## config.mk

```make
export PLATFORM = ihp-sg13g2
export DESIGN_NAME = prio_event_encoder
export DESIGN_NICKNAME = d
export VERILOG_FILES = /design/src/rtl/prio_enc_pkg.sv /design/src/rtl/prio_pick.sv /design/src/rtl/prio_event_encoder.sv
export SDC_FILE = /design/constraint.sdc
export NUM_CORES = 1
export LEC_CHECK = 0
export BUFFER_PORTS_ARGS = -buffer_cell sg13g2_buf_1
export CORE_AREA = 35 35 98 101
export DETAILED_ROUTE_END_ITERATION = 16
export DIE_AREA = 0 0 133 136
export GPL_TIMING_DRIVEN = 0
export REMOVE_ABC_BUFFERS = 1
export SLEW_MARGIN = 30
export SYNTH_ARGS = -nofsm -noshare
export SYNTH_HDL_FRONTEND = slang
export SYNTH_SLANG_ARGS = --single-unit
```

## constraint.sdc

```tcl
create_clock -name clk -period 1.83 [get_ports clk]
set_input_delay 0 -clock clk [delete_from_list [all_inputs] [get_ports clk]]
set_output_delay 0 -clock clk [all_outputs]
set_load 0.03 [all_outputs]
```

## src/rtl/prio_enc_pkg.sv

```systemverilog
// Shared helpers for the priority event encoder: index width, one-hot to binary, default line count.
package prio_enc_pkg;

    localparam int DEFAULT_N = 8;

    function automatic int idx_width(input int n);
        return (n <= 2) ? 1 : $clog2(n);
    endfunction

    // OR-reduction form keeps this a flat mux-free encoder for a true one-hot input.
    function automatic logic [5:0] onehot_to_idx(input logic [63:0] oh);
        logic [5:0] idx;
        idx = '0;
        for (int i = 0; i < 64; i++) begin
            if (oh[i]) idx |= 6'(i);
        end
        return idx;
    endfunction

endpackage

```

## src/rtl/prio_pick.sv

```systemverilog
// Find-first-set over vec, searching upward from (base+1) mod N with wrap.
// Purely combinational; no backpressure of its own.
module prio_pick
    import prio_enc_pkg::*;
#(
    parameter int N = DEFAULT_N,
    parameter int W = idx_width(N)
) (
    input  logic [N-1:0] vec,
    input  logic [W-1:0] base,
    output logic [W-1:0] sel,
    output logic         any
);

    logic [2*N-1:0] dbl;
    logic [N-1:0]   rot;
    logic [N-1:0]   low;
    int             start;

    // Rotate so the search origin lands on bit 0, isolate the lowest set bit, then rotate the index back.
    always_comb begin
        start = (int'(base) + 1) % N;
        dbl   = {vec, vec} >> start;
        rot   = dbl[N-1:0];
        low   = rot & (-rot);
        sel   = W'((int'(onehot_to_idx(64'(low))) + start) % N);
        any   = |vec;
    end

endmodule

```

## src/rtl/prio_event_encoder.sv

```systemverilog
// Captures event pulses into a pending register and serialises their indices on a valid/ready port; 2-cycle latency, slot holds while !out_ready.
// PRIO_ROUND_ROBIN_EN selects round-robin search from the last granted line; default is fixed lowest-index priority.
module prio_event_encoder
    import prio_enc_pkg::*;
#(
    parameter int  N = DEFAULT_N,
    localparam int W = idx_width(N)
) (
    input  logic         clk,
    input  logic         rst_n,
    input  logic [N-1:0] req,
    input  logic [N-1:0] mask,
    output logic         out_valid,
    input  logic         out_ready,
    output logic [W-1:0] out_idx,
    output logic [N-1:0] pending,
    output logic         ovf
);

    logic [N-1:0] p;
    logic [N-1:0] elig;
    logic [N-1:0] load_oh;
    logic [W-1:0] sel;
    logic [W-1:0] base;
    logic         any;
    logic         load;

    assign elig    = p & mask;
    assign load    = (!out_valid || out_ready) && any;
    assign pending = p;

    prio_pick #(.N(N), .W(W)) u_pick (
        .vec  (elig),
        .base (base),
        .sel  (sel),
        .any  (any)
    );

    always_comb begin
        load_oh = '0;
        if (load) load_oh[sel] = 1'b1;
    end

`ifdef PRIO_ROUND_ROBIN_EN
    logic [W-1:0] ptr;

    assign base = ptr;

    always_ff @(posedge clk or negedge rst_n) begin
        if (!rst_n) begin
            ptr <= W'(N - 1);
        end else if (load) begin
            ptr <= sel;
        end
    end
`else
    assign base = W'(N - 1);
`endif

    // A request landing on the line being moved to the slot is a fresh event, not an overrun.
    always_ff @(posedge clk or negedge rst_n) begin
        if (!rst_n) begin
            p         <= '0;
            ovf       <= 1'b0;
            out_valid <= 1'b0;
            out_idx   <= '0;
        end else begin
            p   <= (p & ~load_oh) | req;
            ovf <= |(req & p & ~load_oh);
            if (load) begin
                out_valid <= 1'b1;
                out_idx   <= sel;
            end else if (out_ready) begin
                out_valid <= 1'b0;
            end
        end
    end

endmodule

```

-- After elaboration in Yosys (flattened, before gate mapping)
Cells that the tools add are included.
- register bits: 13
- bits of input ports: 19
- output and inout bits: 13
- logic and storage cells: 33
- add/sub/neg operators: 1
- magnitude comparators: 2
- mux-type cells: 12
- bitwise logic cells: 7
- reduce and logical (&&, ||, !) cells: 7
- operators with widths (cell ; number):
    $and A8 B8 Y8 ; 5
    $reduce_or A8 Y1 ; 2
    $mux W3 ; 4
    $mux W8 ; 1
    $neg A8 Y8 ; 1
    $not A8 Y8 ; 1
    $or A8 B8 Y8 ; 1
    $lt A3 B4 Y1 const B ; 1
    $mux W1 ; 4
    $mux W2 ; 2
    $demux W1 S3 ; 1
    $ge A3 B1 Y1 const B ; 1
    $logic_and A1 B1 Y1 ; 2
    $reduce_bool A2 Y1 ; 1
    $logic_not A1 Y1 ; 1
    $logic_or A1 B1 Y1 ; 1

-- Logic depth before layout (Yosys ltp)
Gate-level depths: netlist of run 1.
- depth after elaboration: 18
- gate-level depth with buffers: 6
- mapped depth without buffers: 5

-- Modules after synthesis
Synthesis of run 1 repeated with hierarchy kept, for this count alone.
- cell total of the unflattened synthesis: 114
- area, all modules: 1930.3 um^2
- modules (own cells, without submodules) (module ; times used ; cells an instance ; area each (um^2) ; seq. area each (um^2)):
    prio_event_encoder ; 1 ; 65 ; 1175.6 ; 636.9
    prio_pick ; 1 ; 49 ; 754.7 ; 0.0

-- Worst setup path after synthesis of run 1
Ideal clock, no wire load.
- path kind: reg2reg
- start: reg p[1], in the netlist pending[1]
- end: reg ovf
- library setup time: 0.134 ns
- arrival time: 1.012 ns
- data required time: 1.696 ns
- setup slack: 0.684 ns
- stages on the path, launching flop included: 7
- buffers on the path: 1
- clock period less this slack: 1.146 ns
- cells stage by stage: dfrbpq_1 -> a22oi_1 -> buf_2 -> and4_1 -> nand3_1 -> a221oi_1 -> nand4_1
- longest elaborated chain between the ends: 18
- elaborated cells on any way between the ends: 22
- those cells by class: 1 x add/sub; 2 x order compare; 10 x mux; 5 x bitwise; 4 x reduce/logical
- RTL lines (item ; RTL line ; source):
    start, declared ; prio_event_encoder.sv:20 ; logic [N-1:0] p;
    start signal, assigned ; prio_event_encoder.sv:68 ; p <= (p & ~load_oh) | req;
    $and A8 B8 Y8 ; prio_event_encoder.sv:28 ; assign elig = p & mask;
    $neg A8 Y8 ; prio_pick.sv:25 ; low = rot & (-rot);
    $and A8 B8 Y8 ; prio_pick.sv:25 ;
    $mux W1 ; prio_enc_pkg.sv:15 ; if (oh[i]) idx |= 6'(i);
    $mux W2 (2 in a row) ; prio_enc_pkg.sv:15 ;
    $mux W3 (4 in a row) ; prio_enc_pkg.sv:15 ;
    $lt A3 B4 Y1 (not written as such) or $ge A3 B1 Y1 (tied branches) ; prio_event_encoder.sv:41 ; if (load) load_oh[sel] = 1'b1;
    $logic_and A1 B1 Y1 (not written as such) ; prio_event_encoder.sv:41 ;
    $mux W1 (not written as such) ; prio_event_encoder.sv:41 ;
    $demux W1 S3 ; prio_event_encoder.sv:41 ;
    $mux W8 ; prio_event_encoder.sv:41 ;
    $not A8 Y8 ; prio_event_encoder.sv:69 ; ovf <= |(req & p & ~load_oh);
    $and A8 B8 Y8 (*) ; prio_event_encoder.sv:69 ;
    $reduce_or A8 Y1 (*) ; prio_event_encoder.sv:69 ;
    end signal, assigned ; prio_event_encoder.sv:69 ;
    end, declared ; prio_event_encoder.sv:17 ; output logic ovf
Mark *: on every way between the ends. The rest lies on a longest branch, timed or not.
A chain may end at the register's enable or synchronous reset.

-- Final worst setup path of run 1
Same ends and word-level chain as after synthesis.

==> key figures, run 1 <==
Run status
  – Outcome: completed

Layout
  – Area of the multi-input gates: 543 µm²
  – Sequential Area: 637 µm²
  – FILL cells: 247
  – Final nets: 135
  – Area Growth Syn to Fin: 29.5%
  – Share of cells above drive strength 1: 2.61%
  – Antenna cells: 0
  – Final instance area: 1580 µm²

Synthesis
  – Post-Syn Instances: 73
  – Syn_area_per_cell: 16.7 µm²
  – Register area share after synthesis: 52.2%
  – Number of synthesized register bits: 13
  – Post-Syn Area: 1220 µm²
  – Yosys cell types: 17
  – Ys Warns: 1

Setup path
  – Critical R2R Launch: pending[1]$_DFF_PN0_
  – Crit. path cell count: 5
  – Worst Path Arrival: 1.38 ns
  – Critical path's top delay family: simple AND/OR/NAND/NOR gates
  – Cell chain of the critical path: a22oi_1, and4_1, nand3_1, a221oi_1, nand4_1
  – Setup crit end kind: flop
  – WP buf/inv: 0
  – WS Path Type: flop to flop
  – Critical path launch point: pending[1]$_DFF_PN0_
  – Delay of the slowest critical-path stage: 0.26 ns
  – CP max FO: 8
  – Worst reg2reg path depth: 5
  – CP max stage cell: a22oi_1
  – CP Launch Type: flop
  – Worst EP required: 1.87 ns

Power
  – Clock power share: 16.6%
  – Power Internal: 0.435 mW
  – Total power: 0.545 mW
  – Comb power frac: 15.0%
  – Leak: 145 nW
  – Flop pwr share: 68.5%
  – VDD IR max: 1.02 mV
  – Switching Share: 20.2%
  – PwrDens: 345 nW/µm²
  – Sw power: 0.110 mW

Timing
  – Finish-stage setup viols: 0
  – Slew Limit Fails: 0
  – FMAX: 0.749 GHz
  – Worst Clk Skew: 0.00509 ns
  – Worst Setup Slack, final: 0.495 ns
  – Post-route minimum period: 1.34 ns
  – Crit share post-route: 73.0%
  – Slew @ Worst Pin: 0.288 ns
  – Final hold vios: 0
  – Pins over their fanout limit: 0
  – Sum Neg Setup Slack: 0 ns
  – RSZ-0062 raised after global routing: no
  – Slew Limit Headroom: 88.5%

Floorplan
  – Total Die Area: 18100 µm²
  – Core Area: 3800 µm²
  – Die W: 133 µm
  – Die H: 136 µm
  – # IOs: 32
  – # rows: 16
  – Initial Util: 32.1%
  – Tap Count: 0

Global routing
  – Pin count of the biggest net entering global routing: 9
  – All-Layer GR Usage: 2.63%
  – Vias in the first global route: 718
  – Initial antenna violation count: 0
  – Overflow after GRT: 0
  – First-pass GRT wire length: 5.03 mm

Route
  – Top sig layer: Metal4
  – Routed wire length: 3.46 mm
  – Drt drc: 0
  – Drt first pass iters: 4
  – Via/cell ratio: 6.09
  – WL Metal3: 1.75 mm
  – Drt wl/cell: 30.1 µm
  – Detailed Route Iter0 Violations: 15
  – Post-route ant nets: 0
  – Metal2 Routed Length: 1.63 mm
  – Vias: 700
  – Metal4 wire len: 76 µm

CTS
  – Clk Latency, worst-skew pair: 0.17 ns
  – CTS max path bufs: 2
  – # H-tree levels: 1
  – Total CTS buffers: 3
  – TritonCTS clock tree: built
  – Clock transition at path regs: 0.07 ns
  – Clock Tree Root: buf_2
  – CTS sink count: 13
  – Post-CTS sizing: 0

Place
  – DP HPWL: 2.92 mm
  – Area of placed instances: 1450 µm²
  – I/O Buffers: 31
  – GP Congestion: 0.519
  – Pre-CTS setup slack: 0.530 ns

Job
  – Max-cap violations: 0

Worst hold path
  – Hold Startpoint: req[2]
  – Hold Crit Depth: 2
  – Worst hold path type: primary input to flop
[sequential cells by signal (all words and copies together), names as in the netlist]
signal and flops:
pending 8, out_idx 3, out_valid 1, ovf 1
[layout by cell type, fill, tap and decap left out]
| cell | instances |
|---|---|
| a21o_1 | 5 |
| buf_2 | 3 |
| dlygate4sd3_1 | 6 |
| dfrbpq_1 | 13 |
| o21ai_1 | 3 |
| nand3b_1 | 1 |
| nand2_1 | 10 |
| a221oi_1 | 3 |
| and2_1 | 5 |
| nand3_1 | 6 |
| a21oi_1 | 3 |
| and4_1 | 2 |
| and3_1 | 1 |
| buf_1 | 34 |
| inv_1 | 5 |
| nand2b_1 | 3 |
| or2_1 | 2 |
| a22oi_1 | 7 |
| nand4_1 | 3 |
[power by group through the flow]
stage          clock network [mW]  registers, mW  logic (mW)
2_1_floorplan                   0          0.392      0.0287
3_3_place_gp                    0          0.379      0.0713
3_5_place_dp                    0          0.380      0.0748
4_1_cts                    0.0946          0.373      0.0817
5_1_grt                     0.105          0.373      0.0905
6_report                   0.0903          0.373      0.0815
[stage by stage]
stage	utilization [%]	cells	hold slack [ns]
2_1_floorplan	-	71	0.0968
3_3_place_gp	37.5	102	0.168
3_5_place_dp	38.1	105	0.177
4_1_cts	41.1	114	0.00249
5_1_grt	41.5	115	0.00420
6_report	41.5	115	0.0171
[logic make-up (layout without fill, tap and decap cells)]
family	after synthesis	after routing	synth area share, %
AO/OA/AOI/OAI	21	21	19.5
flip-flops	13	13	52.2
AND/OR/NAND/NOR	33	33	25.0
buffers and inverters	6	48	3.27
[worst paths after layout]
check | endpoint | slack (ns)
setup / recovery | ovf$_DFF_PN0_ | 0.49
hold / removal | pending[2]$_DFF_PN0_ | 0.02
setup reg to reg | ovf$_DFF_PN0_ | 0.49
hold reg to reg | out_idx[2]$_DFFE_PN0P_ | 0.29
max in group asynchronous | pending[2]$_DFF_PN0_ | 1.54
min in group asynchronous | pending[1]$_DFF_PN0_ | 0.19
[synth_stat cells (all sizes together)]
library cell	instances	area [µm²]
a21o	5	63.5
inv	4	21.8
nand2b	3	27.2
dfrbpq	13	637
and4	2	29.0
buf	2	18.1
and2	5	45.4
nand3b	1	12.7
or2	2	18.1
o21ai	3	27.2
and3	1	12.7
nand3	6	54.4
a21oi	3	27.2
a221oi	3	43.5
nand2	10	72.6
nand4	3	32.7
a22oi	7	75.9
[area by class of cell]
cell class | instances | area share, %
clock buffers | 3 | 1.72
clock inverters | 1 | 0.345
inverters | 4 | 1.38
multi-input cells | 54 | 34.4
flip-flops and latches | 13 | 40.3
repair buffers | 40 | 21.8
[metal layers]
layer   track usage, %  vias up
Metal1               -      362
Metal2            5.88      320
Metal3            4.75       18
Metal4               0        0
Metal5               0        -
[repair_timing]
action	CTS	global route
endpoints found under the hold margin	5	1
hold buffers	5	1
setup buffers	0	0
(Power assumes the default switching activity.)
==> inputs of run 2 (changes only) <==
- clock period: 1.83 -> 1.22 ns (I/O delays scaled with it)
==> key figures, run 2 (synthesis gave the netlist of run 1 again) <==
Run status
  – Outcome: completed

Route
  – WL Metal3: 1.80 mm (+2.6%)
  – Metal4 wire len: 78 µm (+2.6%)
  – Via/cell ratio: 6.08 (-0.19%)
  – Routed wire length: 3.51 mm (+1.5%)
  – Drt drc: 0 (unchanged)
  – Detailed Route Iter0 Violations: 15 (unchanged)
  – Drt wl/cell: 29.5 µm (-1.9%)
  – Drt first pass iters: 4 (unchanged)
  – Post-route ant nets: 0 (unchanged)
  – Vias: 723 (+3.3%)
  – Metal2 Routed Length: 1.63 mm (+0.31%)

Place
  – DP HPWL: 2.92 mm (unchanged)
  – I/O Buffers: 31 (unchanged)
  – GP Congestion: 0.519 (unchanged)
  – Area of placed instances: 1450 µm² (unchanged)

Global routing
  – First-pass GRT wire length: 5.03 mm (+0.14%)
  – Pin count of the biggest net entering global routing: 9 (unchanged)
  – Initial antenna violation count: 0 (unchanged)
  – Vias in the first global route: 714 (-0.56%)
  – Overflow after GRT: 0 (unchanged)
  – All-Layer GR Usage: 2.63% (+0.0055 points)

CTS
  – CTS sink count: 13 (unchanged)
  – Clock Tree Root: buf_2
  – Clk Latency, worst-skew pair: 0.17 ns (about the same)
  – # H-tree levels: 1 (unchanged)
  – TritonCTS clock tree: built
  – Clock transition at path regs: 0.08 ns (about the same)
  – CTS max path bufs: 2 (unchanged)
  – Total CTS buffers: 3 (unchanged)

Setup path
  – Crit. path cell count: 6 (+1)
  – CP max stage cell: and4_2
  – CP max FO: 8 (unchanged)
  – Critical path's top delay family: simple AND/OR/NAND/NOR gates
  – CP Launch Type: flop
  – Cell chain of the critical path: nand2b_1, buf_8, and4_2, nand3_1, a221oi_1, nand4_1
  – Delay of the slowest critical-path stage: 0.21 ns (-0.05 ns)
  – Setup crit end kind: flop
  – Worst EP required: 1.26 ns (-0.61 ns)
  – WS Path Type: flop to flop
  – Worst Path Arrival: 1.16 ns (-0.22 ns)
  – Worst reg2reg path depth: 6 (+1)
  – WP buf/inv: 1 (+1)

Timing
  – Post-route minimum period: 1.12 ns (-0.216 ns)
  – Final hold vios: 0 (unchanged)
  – Worst Clk Skew: 0.00692 ns (+0.00183 ns)
  – Crit share post-route: 91.7% (+19 points)
  – Slew @ Worst Pin: 0.232 ns (-0.0554 ns)
  – Slew Limit Headroom: 90.7% (+2.2 points)
  – Pins over their fanout limit: 0 (unchanged)
  – Slew Limit Fails: 0 (unchanged)
  – Finish-stage setup viols: 0 (unchanged)
  – FMAX: 0.894 GHz (+19%)

Layout
  – Area of the multi-input gates: 552 µm² (+1.7%)
  – Share of cells above drive strength 1: 7.56% (+5.0 points)
  – Antenna cells: 0 (unchanged)
  – Area Growth Syn to Fin: 34.2%
  – FILL cells: 243 (-1.6%)
  – Max FFs per register: 8 (unchanged)
  – Most frequent cells in the layout: 36 x buf_1, 12 x dfrbpq_1, 8 x nand2_1, 7 x a22oi_1
  – Final instance area: 1640 µm² (+3.7%)
  – Commonest non-fill, non-tap cell in the layout: buf_1
  – Sequential Area: 639 µm² (+0.28%)
  – Final nets: 139 (+3.0%)

Power
  – Total power: 0.828 mW (+52%)
  – VDD IR max: 1.58 mV (+54%)
  – Leak: 143 nW (-1.5%)
  – PwrDens: 506 nW/µm² (+46%)

Floorplan
  – Core Area: 3800 µm² (unchanged)
  – Die W: 133 µm (unchanged)
  – Total Die Area: 18100 µm² (unchanged)
  – # rows: 16 (unchanged)
  – # IOs: 32 (unchanged)
  – Tap Count: 0 (unchanged)
  – Die H: 136 µm (unchanged)
  – Initial Util: 32.1% (unchanged)

Job
  – Max-cap violations: 0 (unchanged)

Worst hold path
  – Worst hold path type: primary input to flop
  – Hold Crit Depth: 2 (unchanged)
run 2: power by group:
part / switching [mW] / total (mW) / internal, mW
Sequential: 0.00878 / 0.561 / 0.552
Combinational: 0.0757 / 0.131 / 0.0555
Clock: 0.0841 / 0.136 / 0.0519
run 2: path summary, 6_finish.rpt:
path	slack [ns]	end	start
worst min register to register	0.29	out_idx[2]$_DFFE_PN0P_	out_idx[2]$_DFFE_PN0P_
max in group asynchronous	0.93	pending[2]$_DFF_PN0_	rst_n
worst max register to register	0.10	ovf$_DFF_PN0_	out_valid$_DFFE_PN0P_
min in group asynchronous	0.19	pending[1]$_DFF_PN0_	rst_n
worst min-delay path	0.02	pending[0]$_DFF_PN0_	req[0]
worst max-delay path	0.10	ovf$_DFF_PN0_	out_valid$_DFFE_PN0P_
run 2: worst reg2reg max path, stage delays in order (launching register included):
cell	delay, ns
dfrbpq_1	0.19
nand2b_1	0.10
buf_8	0.11
and4_2	0.21
nand3_1	0.10
a221oi_1	0.17
nand4_1	0.11
run 2: layer usage:
metal	global-route usage, %	part of all wire, %	vias up
Metal1	-	-	372
Metal5	0	0	-
Metal4	0	2.2	0
Metal3	4.77	51	20
Metal2	5.88	47	331
run 2: timing repair:
item	in CTS	in global routing
setup endpoints to repair	1	1
endpoints found under the hold margin	5	1
resized for setup	1	6
pin swaps	1	5
hold buffers	5	1
setup buffers	2	2
run 2: layout make-up:
type	count	area share [%]
flip-flops and latches	13	39.0
multi-input cells	54	33.7
repair buffers	44	23.9
clock buffers	3	1.66
inverters	4	1.33
clock inverters	1	0.333
run 2: through the flow:
step | hold WS (ns) | TNS (ns) | util, % | setup WS [ns] | std cells
global route | 0.00420 | -0.000556 | 43.0 | -0.000556 | 119
global placement | 0.168 | -0.0757 | 37.5 | -0.0757 | 102
detailed placement | 0.177 | -0.0799 | 38.1 | -0.0799 | 105
CTS | 0.00249 | 0 | 41.6 | 0.0194 | 116
floorplan | 0.0968 | 0 | - | 0.00706 | 71
finish | 0.0161 | 0 | 43.0 | 0.101 | 119
==> inputs of run 3 (changes only) <==
- CORE_AREA: 35 35 98 101 -> default
- CORE_MARGIN: default -> 35
- CORE_UTILIZATION: default -> 49
- DIE_AREA: 0 0 133 136 -> default
- PLACE_DENSITY: default -> 0.78
- SYNTH_HIERARCHICAL: default -> 1
==> key figures, run 3 <==
Setup path
  – Delay of the slowest critical-path stage: 0.21 ns (about the same)
  – Cell chain of the critical path: and2_2, mux4_1, nand2b_1, a221oi_1, o21ai_1, xor2_1, nand3b_1, or3_1, a22oi_1, nand4_1
  – Flop-to-flop setup slack: -0.61 ns (-0.71 ns)
  – CP Launch Type: flop
  – Worst EP required: 1.28 ns (+0.02 ns)
  – CP max FO: 5 (-3)
  – Setup crit end kind: flop
  – WS Path Type: flop to flop
  – Critical path's top delay family: simple AND/OR/NAND/NOR gates
  – WP buf/inv: 0 (-1)
  – Worst Path Arrival: 1.89 ns (+0.73 ns)
  – CP max stage cell: dfrbpq_2

Timing
  – RSZ-0062 raised after global routing: yes
  – FMAX: 0.547 GHz (-39%)
  – Sum Neg Setup Slack: -5.02 ns (-5.02 ns)
  – Slew @ Worst Pin: 0.241 ns (+0.00850 ns)
  – Crit share post-route: 150% (+58 points)
  – Slew Limit Headroom: 90.4% (-0.34 points)
  – Pins over their fanout limit: 0 (unchanged)
  – Post-route minimum period: 1.83 ns (+0.710 ns)
  – Final hold vios: 0 (unchanged)
  – Slew Limit Fails: 0 (unchanged)
  – Worst Setup Slack, final: -0.609 ns (-0.710 ns)
  – Finish-stage setup viols: 12 (+12)
  – Worst Clk Skew: 0.00125 ns (-0.00567 ns)

CTS
  – CTS max path bufs: 2 (unchanged)
  – Clk Latency, worst-skew pair: 0.18 ns (about the same)
  – CTS sink count: 13 (unchanged)
  – TritonCTS clock tree: built
  – # H-tree levels: 1 (unchanged)
  – Clock transition at path regs: 0.09 ns (about the same)
  – Total CTS buffers: 3 (unchanged)
  – Clock Tree Root: buf_2

Layout
  – Max FFs per register: 8 (unchanged)
  – Most frequent cells in the layout: 66 x buf_1, 9 x tiehi
  – FILL cells: 150 (-38%)
  – Final instance area: 2650 µm² (+62%)
  – Antenna cells: 0 (unchanged)
  – Final Non-Filler Cells: 200 (+68%)
  – Sequential Area: 651 µm² (+2.0%)
  – Commonest non-fill, non-tap cell in the layout: buf_1
  – Share of cells above drive strength 1: 16.0% (+8.4 points)
  – Area of the multi-input gates: 1240 µm² (+120%)
  – Area Growth Syn to Fin: 37.1%
  – Final nets: 220 (+58%)

Route
  – Post-route ant nets: 0 (unchanged)
  – Drt first pass iters: 4 (unchanged)
  – Via/cell ratio: 6.15 (+1.2%)
  – Drt wl/cell: 27.0 µm (-8.6%)
  – Detailed Route Iter0 Violations: 58 (+43)
  – Vias: 1230 (+70%)
  – Drt drc: 0 (unchanged)
  – Routed wire length: 5.39 mm (+54%)

Synthesis
  – Synth area leaders: dfrbpq_1 33%, mux4_1 16%, and2_1 7.5%
  – Main synth FF type: dfrbpq_1
  – Post-Syn Area: 1930 µm² (+58%)
  – Synth top area share: 33.0% (-19 points)
  – Syn_area_per_cell: 16.9 µm² (+1.4%)
  – Yosys top cell by area: dfrbpq_1
  – Commonest cells in the netlist: 16 x and2_1, 13 x dfrbpq_1, 8 x a21o_1, 8 x mux4_1, 7 x a22oi_1
  – Ys Warns: 4 (+3)
  – Number of synthesized register bits: 13 (unchanged)
  – Yosys cell types: 28 (+11)
  – Post-Syn Instances: 114 (+56%)
  – Top-count cell post-synth: and2_1
  – Register area share after synthesis: 33.0% (-19 points)

Global routing
  – First-pass GRT wire length: 7.71 mm (+53%)
  – All-Layer GR Usage: 3.85% (+1.2 points)
  – Overflow after GRT: 0 (unchanged)
  – Pin count of the biggest net entering global routing: 11 (+2)
  – Initial antenna violation count: 0 (unchanged)
  – Vias in the first global route: 1175 (+65%)

Place
  – DP HPWL: 3.84 mm (+31%)
  – Dpl cells: 153 (+46%)
  – Pre-CTS setup slack: -0.628 ns (-0.548 ns)
  – I/O Buffers: 31 (unchanged)
  – Area of placed instances: 2170 µm² (+50%)
  – GP Congestion: 0.537 (+3.4%)

Run status
  – Outcome: complete, but fails checks
  – Failing checks: negative setup slack

Worst hold path
  – Worst hold path type: primary input to flop

Power
  – PwrDens: 581 nW/µm² (+15%)
  – VDD IR max: 9.12 mV (+480%)
  – Leak: 75.2 nW (-47%)
  – Total power: 1.54 mW (+86%)

Floorplan
  – Tap Count: 0 (unchanged)
  – Total Die Area: 17600 µm² (-2.5%)
  – # IOs: 32 (unchanged)
  – # rows: 15 (-1)
  – Core Area: 3540 µm² (-7.0%)
  – Die W: 133 µm (-0.17%)
  – Die H: 133 µm (-2.4%)
  – Initial Util: 54.6% (+23 points)

Job
  – Max-cap violations: 0 (unchanged)
run 3: final timing paths:
kind	start	to	cells past startpoint
max	pending[3]$_DFF_PN0_	ovf$_DFF_PN0_	10
min	out_ready	out_valid$_DFFE_PN0P_	3
max reg2reg	pending[3]$_DFF_PN0_	ovf$_DFF_PN0_	10
min reg2reg	out_idx[1]$_DFFE_PN0P_	out_idx[1]$_DFFE_PN0P_	2
max in group asynchronous	rst_n	pending[7]$_DFF_PN0_	2
min in group asynchronous	rst_n	pending[4]$_DFF_PN0_	2
run 3: through the flow:
stage | util [%] | hold WS, ns
after detailed placement | 61.3 | 0.172
after global routing | 74.8 | 0.107
after CTS | 73.4 | 0.0890
after floorplan | - | 0.0970
after global placement | 60.9 | 0.168
final | 74.8 | 0.105
run 3: logic make-up (layout without fill, tap and decap cells):
kind of cell	after synthesis	count (layout)	share of synthesized area [%]
AO/OA/AOI/OAI	25	25	14.5
XOR/XNOR	6	6	4.51
buffers and inverters	7	85	4.51
flip-flops	13	13	33.0
multiplexers	9	9	16.7
other	1	9	0.376
AND/OR/NAND/NOR	53	53	26.4
run 3: tightest hold or removal path: cells and delay by family:
kind | cells | cell delay [ns]
buffers and inverters | 1 | 0.06
and+or+nand+nor | 2 | 0.20
run 3: power breakdown:
group	internal, mW	total, mW	switching, mW
combinational	0.311	0.718	0.407
sequential	0.642	0.667	0.0253
clock	0.0524	0.154	0.101
total	1.00	1.54	0.534
run 3: area by class of cell:
class | count | area share, %
clock buffers | 3 | 1.03
clock inverters | 1 | 0.206
inverters | 5 | 1.17
multi-input cells | 93 | 46.8
flip-flops and latches | 13 | 24.6
tie cells | 9 | 2.47
repair buffers | 76 | 23.7
run 3: repair_timing:
item | 4_1_cts | 5_1_grt
endpoints found under the setup margin | 12 | 12
resized for setup | 21 | 4
hold endpoints to repair | 8 | 0
setup buffers | 30 | 5
pin swaps | 24 | 9
hold buffers | 8 | 0
gates cloned | 0 | 0
run 3: routing by layer:
metal | global-route usage, % | part of all wire (%) | wire, µm
Metal2 | 9.27 | 52 | 2800
Metal3 | 6.40 | 44 | 2370
Metal4 | 0 | 4.1 | 222
Metal5 | 0 | 0 | 0
